## src/rtl/mux2to1_sele.sv

```systemverilog
// Write-back data selector for the data-memory stage.
// Picks ALU result / address or load-formatted read data for the register file,
// and also presents that value in registered form with a valid flag.
module mux2to1_sele #(
  parameter int unsigned           AWIDTH  = 32,
  parameter logic [AWIDTH-1:0]     RST_VAL = '0
) (
  input  logic              clk,
  input  logic              rst,
  input  logic [AWIDTH-1:0] Addr,
  input  logic [AWIDTH-1:0] ReaDat,
  input  logic              MS2,
  input  logic [2:0]        LdType,
  input  logic              En,
  output logic [AWIDTH-1:0] WD,
  output logic [AWIDTH-1:0] WD_q,
  output logic              WD_vld,
  output logic              Misalign
);

  // Lane extraction below assumes at least a 32-bit word.
  if (AWIDTH < 32) begin : g_width_check
    $error("mux2to1_sele: AWIDTH must be >= 32");
  end

  localparam logic [2:0] LdLw  = 3'b000;
  localparam logic [2:0] LdLh  = 3'b001;
  localparam logic [2:0] LdLhu = 3'b010;
  localparam logic [2:0] LdLb  = 3'b011;
  localparam logic [2:0] LdLbu = 3'b100;

  logic [7:0]        w_byte;
  logic [15:0]       w_half;
  logic [AWIDTH-1:0] w_load;
  logic              w_load_mis;
  logic [AWIDTH-1:0] r_wd_q;
  logic              r_wd_vld;

  // Little-endian lane selection; Addr[0] does not affect the halfword lane.
  always_comb begin
    w_byte = ReaDat[7:0];
    unique case (Addr[1:0])
      2'b00: w_byte = ReaDat[7:0];
      2'b01: w_byte = ReaDat[15:8];
      2'b10: w_byte = ReaDat[23:16];
      2'b11: w_byte = ReaDat[31:24];
      default: w_byte = ReaDat[7:0];
    endcase
    w_half = Addr[1] ? ReaDat[31:16] : ReaDat[15:0];
  end

  // Load formatting and misalignment; unused codes 101-111 behave as LW.
  always_comb begin
    w_load     = ReaDat;
    w_load_mis = (Addr[1:0] != 2'b00);
    case (LdType)
      LdLh: begin
        w_load     = {{(AWIDTH-16){w_half[15]}}, w_half};
        w_load_mis = Addr[0];
      end
      LdLhu: begin
        w_load     = {{(AWIDTH-16){1'b0}}, w_half};
        w_load_mis = Addr[0];
      end
      LdLb: begin
        w_load     = {{(AWIDTH-8){w_byte[7]}}, w_byte};
        w_load_mis = 1'b0;
      end
      LdLbu: begin
        w_load     = {{(AWIDTH-8){1'b0}}, w_byte};
        w_load_mis = 1'b0;
      end
      LdLw: begin
        w_load     = ReaDat;
        w_load_mis = (Addr[1:0] != 2'b00);
      end
      default: begin
        w_load     = ReaDat;
        w_load_mis = (Addr[1:0] != 2'b00);
      end
    endcase
  end

  // Final select; an unknown MS2 propagates X rather than favouring a source.
  always_comb begin
    WD       = 'x;
    Misalign = 1'bx;
    case (MS2)
      1'b0: begin
        WD       = Addr;
        Misalign = 1'b0;
      end
      1'b1: begin
        WD       = w_load;
        Misalign = w_load_mis;
      end
      default: begin
        WD       = 'x;
        Misalign = 1'bx;
      end
    endcase
  end

  // Registered write-back copy; valid only for the cycle after an enabled capture.
  always_ff @(posedge clk or posedge rst) begin
    if (rst) begin
      r_wd_q   <= RST_VAL;
      r_wd_vld <= 1'b0;
    end else begin
      if (En) begin
        r_wd_q <= WD;
      end
      r_wd_vld <= En;
    end
  end

  assign WD_q   = r_wd_q;
  assign WD_vld = r_wd_vld;

endmodule

```

## config.mk

```make
export PLATFORM = ihp-sg13g2
export DESIGN_NAME = mux2to1_sele
export DESIGN_NICKNAME = d
export VERILOG_FILES = /design/src/rtl/mux2to1_sele.sv
export SDC_FILE = /design/constraint.sdc
export NUM_CORES = 1
export LEC_CHECK = 0
export BUFFER_PORTS_ARGS = -buffer_cell sg13g2_buf_2
export CAP_MARGIN = 10
export CORE_ASPECT_RATIO = 0.6
export CORE_MARGIN = 25
export CORE_UTILIZATION = 45
export CTS_CLUSTER_SIZE = 4
export DETAILED_ROUTE_END_ITERATION = 10
export GPL_TIMING_DRIVEN = 0
export MAX_ROUTING_LAYER = Metal4
export PLACE_DENSITY = 0.79
export SLEW_MARGIN = 10
export SYNTH_ARGS = -nofsm -noshare
export SYNTH_HDL_FRONTEND = slang
export SYNTH_SLANG_ARGS = --single-unit
```

## constraint.sdc

```tcl
create_clock -name clk -period 0.95 [get_ports clk]
set_input_delay 0.0475 -clock clk [delete_from_list [all_inputs] [get_ports clk]]
set_output_delay 0.0475 -clock clk [all_outputs]
set_load 0.005 [all_outputs]
```

==> results of run 1 <==
-- sequential cells by signal, indices dropped and copies added, names as in the netlist --
signal,count
WD_q,32
WD_vld,1
-- cell usage after synthesis --
cell type | number | area share (%)
a21o_1 | 3 | 0.80
a21oi_1 | 74 | 14
a21oi_2 | 10 | 3.0
a221oi_1 | 26 | 7.9
a22oi_1 | 17 | 3.9
and2_1 | 6 | 1.1
buf_1 | 16 | 2.4
buf_2 | 8 | 1.5
buf_4 | 3 | 0.91
buf_8 | 3 | 1.5
dfrbpq_1 | 33 | 34
inv_1 | 20 | 2.3
inv_2 | 2 | 0.30
mux2_1 | 2 | 0.76
mux4_1 | 1 | 0.80
nand2_1 | 28 | 4.2
nand2b_1 | 3 | 0.57
nand3_1 | 5 | 0.95
nand3b_1 | 1 | 0.27
nor2_1 | 62 | 9.4
nor2_2 | 2 | 0.45
nor2b_1 | 5 | 0.95
nor3_1 | 2 | 0.38
nor3_2 | 1 | 0.34
nor4_1 | 1 | 0.23
o21ai_1 | 30 | 5.7
or2_1 | 7 | 1.3
xnor2_1 | 1 | 0.30
-- metrics by stage --
stage	setup TNS (ns)	worst slack [ns]
finish	-1.78	-0.101
CTS	-1.60	-0.0857
floorplan	0	0.00249
global placement	-19.31	-0.282
detailed placement	-35.19	-0.815
global route	-3.55	-0.149
-- worst register-to-register path: stages, from the launching register on --
cell and delay, ns:
dfrbpq_1 0.22, nor2_1 0.06, a221oi_1 0.16
-- layout make-up --
| class | count | area (um^2) | share of cell area (%) |
|---|---|---|---|
| Clock buffer | 9 | 131 | 1.63 |
| Inverter | 22 | 161 | 2.02 |
| Multi-Input combinational cell | 287 | 3030 | 37.9 |
| Timing Repair Buffer | 230 | 2560 | 32.0 |
| Sequential cell | 33 | 1620 | 20.2 |
| Clock inverter | 7 | 38.1 | 0.476 |
| Buffer | 27 | 463 | 5.78 |
-- cells in the final DEF (no fill, tap or decap), types with 2 or more instances in the layout --
cell,netlist,layout
a21o_1,3,3
a21oi_1,74,28
a21oi_2,10,56
a221oi_1,26,26
a22oi_1,17,17
and2_1,6,5
buf_1,16,74
buf_16,0,13
buf_2,8,141
buf_4,3,16
buf_8,3,21
dfrbpq_1,33,33
inv_1,20,25
inv_4,0,2
mux2_1,2,2
nand2_1,28,26
nand2_2,0,2
nand2b_1,3,3
nand3_1,5,5
nor2_1,62,59
nor2_2,2,5
nor2b_1,5,3
nor2b_2,0,2
nor3_2,1,2
o21ai_1,30,30
or2_1,7,7
-- layer usage --
| layer | vias to the layer above | routed length, um | global-route usage [%] |
|---|---|---|---|
| Metal1 | 1835 | - | - |
| Metal2 | 1993 | 9110 | 26.0 |
| Metal3 | 459 | 11200 | 20.4 |
| Metal4 | 0 | 3110 | 0.498 |
| Metal5 | - | 0 | - |
-- repair_timing --
item / CTS / global route
pin swaps: 45 / 41
setup endpoints to repair: 65 / 55
gates resized for setup: 127 / 39
hold buffers: 1 / 0
endpoints found under the hold margin: 1 / 0
setup buffers: 45 / 34
-- how the worst max path moves through the flow --
stage / start / to / slack [ns] / cells past startpoint
3_3_place_gp: Addr[1] / WD_q[9]$_DFFE_PP0P_ / -0.28 / 6
6_report: LdType[1] / WD[1] / -0.10 / 10
5_1_grt: LdType[1] / WD[15] / -0.15 / 9
3_5_place_dp: LdType[0] / WD_q[25]$_DFFE_PP0P_ / -0.82 / 10
4_1_cts: LdType[0] / WD[1] / -0.09 / 11
2_1_floorplan: LdType[0] / WD_q[24]$_DFFE_PP0P_ / 0.002 / 7
-- cell families after synthesis --
logic type	share of synthesized area, %
AOI/OAI and AO/OA	35.3
xor gates and xnor gates	0.303
buffers and inverters	8.90
DFF	33.8
muxes	1.55
and+or+nand+nor	20.2
-- power by group --
group / switching (mW) / total [mW] / internal [mW]
Sequential: 0.0640 / 2.10 / 2.03
Clock: 0.398 / 0.768 / 0.370
Combinational: 0.747 / 1.44 / 0.696
==> results.sh, run 1 <==
export IMPL_hold_viol=0
export IMPL_clk_path_buf_depth=2
export IMPL_cts_sinks=33
export IMPL_cp_arrival_ns=1.00
export IMPL_slowest_delay_ns=0.17
export IMPL_fmax_mhz=952
export IMPL_layout_setup_ws_ns=-0.101
export IMPL_setup_viol=34
export IMPL_dp_cells=538
export IMPL_p_leak_nw=212
export IMPL_hold_depth=3
export IMPL_row_count=20
export IMPL_violations="negative setup slack"
export IMPL_crit_chain="buf_16, buf_16, buf_16, and2_1, a22oi_1, buf_4, o21ai_1, a21oi_2, o21ai_1, buf_2"
export IMPL_fin_crit_sh_pct=111
export IMPL_total_power_mw=4.31
export IMPL_synthCells=372
export IMPL_firstDrtPassIters=5
export IMPL_grt_use_total_pct=16.0
export IMPL_yosysUniqueCellTypes=28
export IMPL_n_antenna_cell=0
export IMPL_design_area_um2=8000
export IMPL_end_kind="primary output"
export IMPL_reg2reg_depth=2
export IMPL_core_um2=10000
export IMPL_cpMaxStageDelayCell="o21ai_1"
export IMPL_drv_slew=0
export IMPL_gp_congestion=0.760
export IMPL_period_minus_slack_ns=1.05
export IMPL_power_density_nw_per_um2=539
export IMPL_status="complete, but fails checks"
export IMPL_dieArea_um2=23800
export IMPL_reg2reg_slack_ns=0.34
export IMPL_drive_gt1_share_pct=42.8
export IMPL_wl_per_cell_um=38.1
export IMPL_synth_seq_area_share_pct=33.8
export IMPL_cts_made_buffers=9
export IMPL_overflow=0
export IMPL_insertion_delay_ns=0.22
export IMPL_whs_ns=0.0323
export IMPL_cts_root_buf="buf_4"
export IMPL_worstHoldPathType="input port to flip-flop"
export IMPL_r2r_end="WD_q[25]$_DFFE_PP0P_"
export IMPL_start_util_pct=47.8
export IMPL_cap_viol_max_count=0
export IMPL_numPortBuffers=132
export IMPL_syn_num_nets=443
export IMPL_nWellTaps=0
export IMPL_wirelength_um=23400
export IMPL_path_max_fanout=7
export IMPL_crit_top_cell="buf_16"
export IMPL_antenna_left=0
export IMPL_post_route_util_pct=79.9
export IMPL_fill_cells=386
export IMPL_synth_area_um2=4790
export IMPL_dpl_hpwl_um=15000
export IMPL_drc=0
export IMPL_clkSlewWorstSetupHoldPaths_ns=0.04
export IMPL_worstHoldStart="Addr[3]"
export IMPL_grt_pass1_vias=3951
export IMPL_grt_max_degree=9
export IMPL_ys_warn_count=1
export IMPL_finClkSkew_ns=0
export IMPL_vias_per_cell=6.97
export IMPL_max_slew_margin_pct=88.7
export IMPL_io_pins=137
export IMPL_grt_pass1_wl_um=30900
export IMPL_die_x_um=183
export IMPL_syn_to_final_growth_pct=67.0
export IMPL_instances_no_fill=615
export IMPL_worst_slew_pin_slew_ns=0.284
export IMPL_ir_drop_v=0.00748
export IMPL_htree_levels=3
export IMPL_required_ns=0.90
export IMPL_cp_start_kind="input port"
export IMPL_fanout_violations=0
export IMPL_cts_tree="done"
export IMPL_antenna_found_initial=0
export IMPL_rsz0062_at_grt="true"
export IMPL_path_class="input port to primary output"
export IMPL_cp_num_buf_inv=5
export IMPL_critPathTopFamily="compound AO/OA/AOI/OAI gates"
export IMPL_synth_seq_cells=33
export IMPL_vias=4287
export IMPL_min_to="WD_q[3]$_DFFE_PP0P_"
export IMPL_dpl_cell_area_um2=6230
export IMPL_fp_dieH_um=130
export IMPL_syn_area_per_cell_um2=12.9
export IMPL_nNetsFinal=681
export IMPL_rr_startpoint="WD_q[25]$_DFFE_PP0P_"
export IMPL_drt_initial_drc_count=659
(Power assumes the default switching activity.)
==> run 2, diff against run 1 <==
--- a/config.mk
+++ b/config.mk
@@ -12,7 +12,6 @@
 export CORE_UTILIZATION = 45
 export CTS_CLUSTER_SIZE = 4
 export DETAILED_ROUTE_END_ITERATION = 10
-export GPL_TIMING_DRIVEN = 0
 export MAX_ROUTING_LAYER = Metal4
 export PLACE_DENSITY = 0.79
 export SLEW_MARGIN = 10
==> run 2 against run 1 <==
  * The flow now finishes without violations
  * Worst setup slack improved by 0.12 ns
  * Clock skew is the same
  * Power fell by 6.3%
  * Critical path depth fell by 2
  * Die area did not move
  * Fmax rose by 13%
  * Cell count shrank 3.4%
  * Clock-buffer cell count is the same
  * Final area down 8.0%
  * Wire length down 24%
  * Critical endpoint is now WD[25]
  * Largest power group unchanged
==> results.sh, run 2 (synthesis gave the netlist of run 1 again) <==
export IMPL_drv_slew=0
export IMPL_grt_pass1_vias=3648
export IMPL_wl_metal2_um=7920
export IMPL_crit_top_cell="buf_8"
export IMPL_wirelength_um=17800
export IMPL_overflow=0
export IMPL_crit_chain="buf_16, nand3b_1, nor3_2, buf_8, buf_8, a21oi_2, a21oi_1, buf_2"
export IMPL_io_pins=137
export IMPL_fin_crit_sh_pct=97.8
export IMPL_metal3_length_um=9130
export IMPL_drive_gt1_share_pct=39.9
export IMPL_vias=3675
export IMPL_slowest_delay_ns=0.18
export IMPL_dpl_cell_area_um2=6470
export IMPL_clk_path_buf_depth=2
export IMPL_vias_per_cell=6.19
export IMPL_final_cell_mix="145 x buf_2, 62 x buf_1, 59 x nor2_1, 43 x a21oi_1, 41 x a21oi_2"
export IMPL_cp_num_buf_inv=4
export IMPL_grt_pass1_wl_um=25300
export IMPL_path_class="input port to primary output"
export IMPL_rr_startpoint="WD_q[0]$_DFFE_PP0P_"
export IMPL_finClkSkew_ns=0
export IMPL_row_count=20
export IMPL_critPathTopFamily="buffers and inverters"
export IMPL_clkSlewWorstSetupHoldPaths_ns=0.04
export IMPL_status="completed"
export IMPL_antenna_found_initial=0
export IMPL_n_antenna_cell=0
export IMPL_worstHoldPathType="input port to flip-flop"
export IMPL_insertion_delay_ns=0.22
export IMPL_nNetsFinal=660
export IMPL_grt_use_total_pct=12.8
export IMPL_setup_viol=0
export IMPL_hold_viol=0
export IMPL_dpl_hpwl_um=14200
export IMPL_cap_viol_max_count=0
export IMPL_cpMaxStageDelayCell="nand3b_1"
export IMPL_r2r_end="WD_q[0]$_DFFE_PP0P_"
export IMPL_gp_congestion=0.765
export IMPL_nWellTaps=0
export IMPL_largest_reg_flops=32
export IMPL_wl_metal4_um=748
export IMPL_cp_start_kind="input port"
export IMPL_hold_depth=3
export IMPL_layout_setup_ws_ns=0.0208
export IMPL_reg2reg_slack_ns=0.40
export IMPL_required_ns=0.90
export IMPL_pre_cts_ws_ns=-0.0955
export IMPL_crit_start="LdType[2]"
export IMPL_ir_drop_v=0.00674
export IMPL_fmax_mhz=1080
export IMPL_core_um2=10000
export IMPL_antenna_left=0
export IMPL_start_util_pct=47.8
export IMPL_drt_initial_drc_count=376
export IMPL_cts_root_buf="buf_4"
export IMPL_worst_slew_pin_slew_ns=0.236
export IMPL_grt_max_degree=9
export IMPL_firstDrtPassIters=5
export IMPL_min_to="WD_q[3]$_DFFE_PP0P_"
export IMPL_htree_levels=3
export IMPL_worstHoldStart="Addr[3]"
export IMPL_total_power_mw=4.04
export IMPL_max_slew_margin_pct=90.6
export IMPL_drc=0
export IMPL_critical_path_cell_count=8
export IMPL_instances_no_fill=594
export IMPL_fp_dieH_um=130
export IMPL_p_leak_nw=229
export IMPL_end_kind="primary output"
export IMPL_die_x_um=183
export IMPL_syn_to_final_growth_pct=53.7
export IMPL_cts_made_buffers=9
export IMPL_power_density_nw_per_um2=548
export IMPL_reg2reg_depth=2
export IMPL_cp_arrival_ns=0.88
export IMPL_final_common_cell="buf_2"
export IMPL_numPortBuffers=136
export IMPL_rsz0062_at_grt="true"
export IMPL_dieArea_um2=23800
export IMPL_period_minus_slack_ns=0.929
export IMPL_cts_sinks=33
export IMPL_wl_per_cell_um=30.0
export IMPL_cts_tree="done"
export IMPL_path_max_fanout=8
export IMPL_design_area_um2=7360
export IMPL_fanout_violations=0
export IMPL_dp_cells=558
## run 2: changes by cell type in the layout (fill, tap and decap cells not counted), moves of 2 or more
cell	before	now
buf_16	13	6
a21oi_2	56	41
buf_2	141	145
inv_4	2	0
a21oi_1	28	43
buf_8	21	15
inv_2	1	3
buf_1	74	62
## run 2: report_power, final
group          internal, mW  switching, mW  total, mW
Sequential             2.03         0.0615       2.09
Combinational         0.589          0.609       1.20
Clock                 0.369          0.375      0.744
Total                  2.99           1.05       4.04
## run 2: stage by stage
stage               utilization [%]  hold slack (ns)  TNS (ns)
floorplan                         -           0.0797         0
global placement               64.6            0.258     -2.00
detailed placement             64.6            0.262     -3.00
CTS                            67.3           0.0235   -0.0936
global route                   73.5           0.0186    -0.649
finish                         73.5           0.0354         0
## run 2: worst max path at each step
| stage | to |
|---|---|
| floorplan | WD_q[24]$_DFFE_PP0P_ |
| global placement | WD_q[30]$_DFFE_PP0P_ |
| detailed placement | WD_q[19]$_DFFE_PP0P_ |
| CTS | WD[5] |
| global route | WD[23] |
| finish | WD[25] |
## run 2: what timing repair did
| item | 4_1_cts | 5_1_grt |
|---|---|---|
| pin swaps | 5 | 42 |
| cloned | 0 | 0 |
| hold buffers | 0 | 0 |
| setup buffers | 4 | 17 |
| gates resized for setup | 12 | 64 |
| endpoints found under the setup margin | 29 | 32 |
## run 2: final cells by class
cell class / count / area, um^2
Fill cell: 466 / 2650
Timing Repair Buffer: 236 / 2510
Inverter: 22 / 125
Clock inverter: 7 / 38.1
Clock buffer: 9 / 131
Sequential cell: 33 / 1620
Multi-Input combinational cell: 287 / 2940
## run 2: worst min-delay path: cells and delay by family
kind	cells	cell delay, ns
compound gates	2	0.11
buf+inv	1	0.06
## run 2: layer usage
layer   track usage, %  up-vias  share of wire (%)
Metal5               -        -                  0
Metal1               -     1796                  -
Metal3            17.5      163                 51
Metal2            19.6     1716                 45
Metal4          0.0737        0                4.2
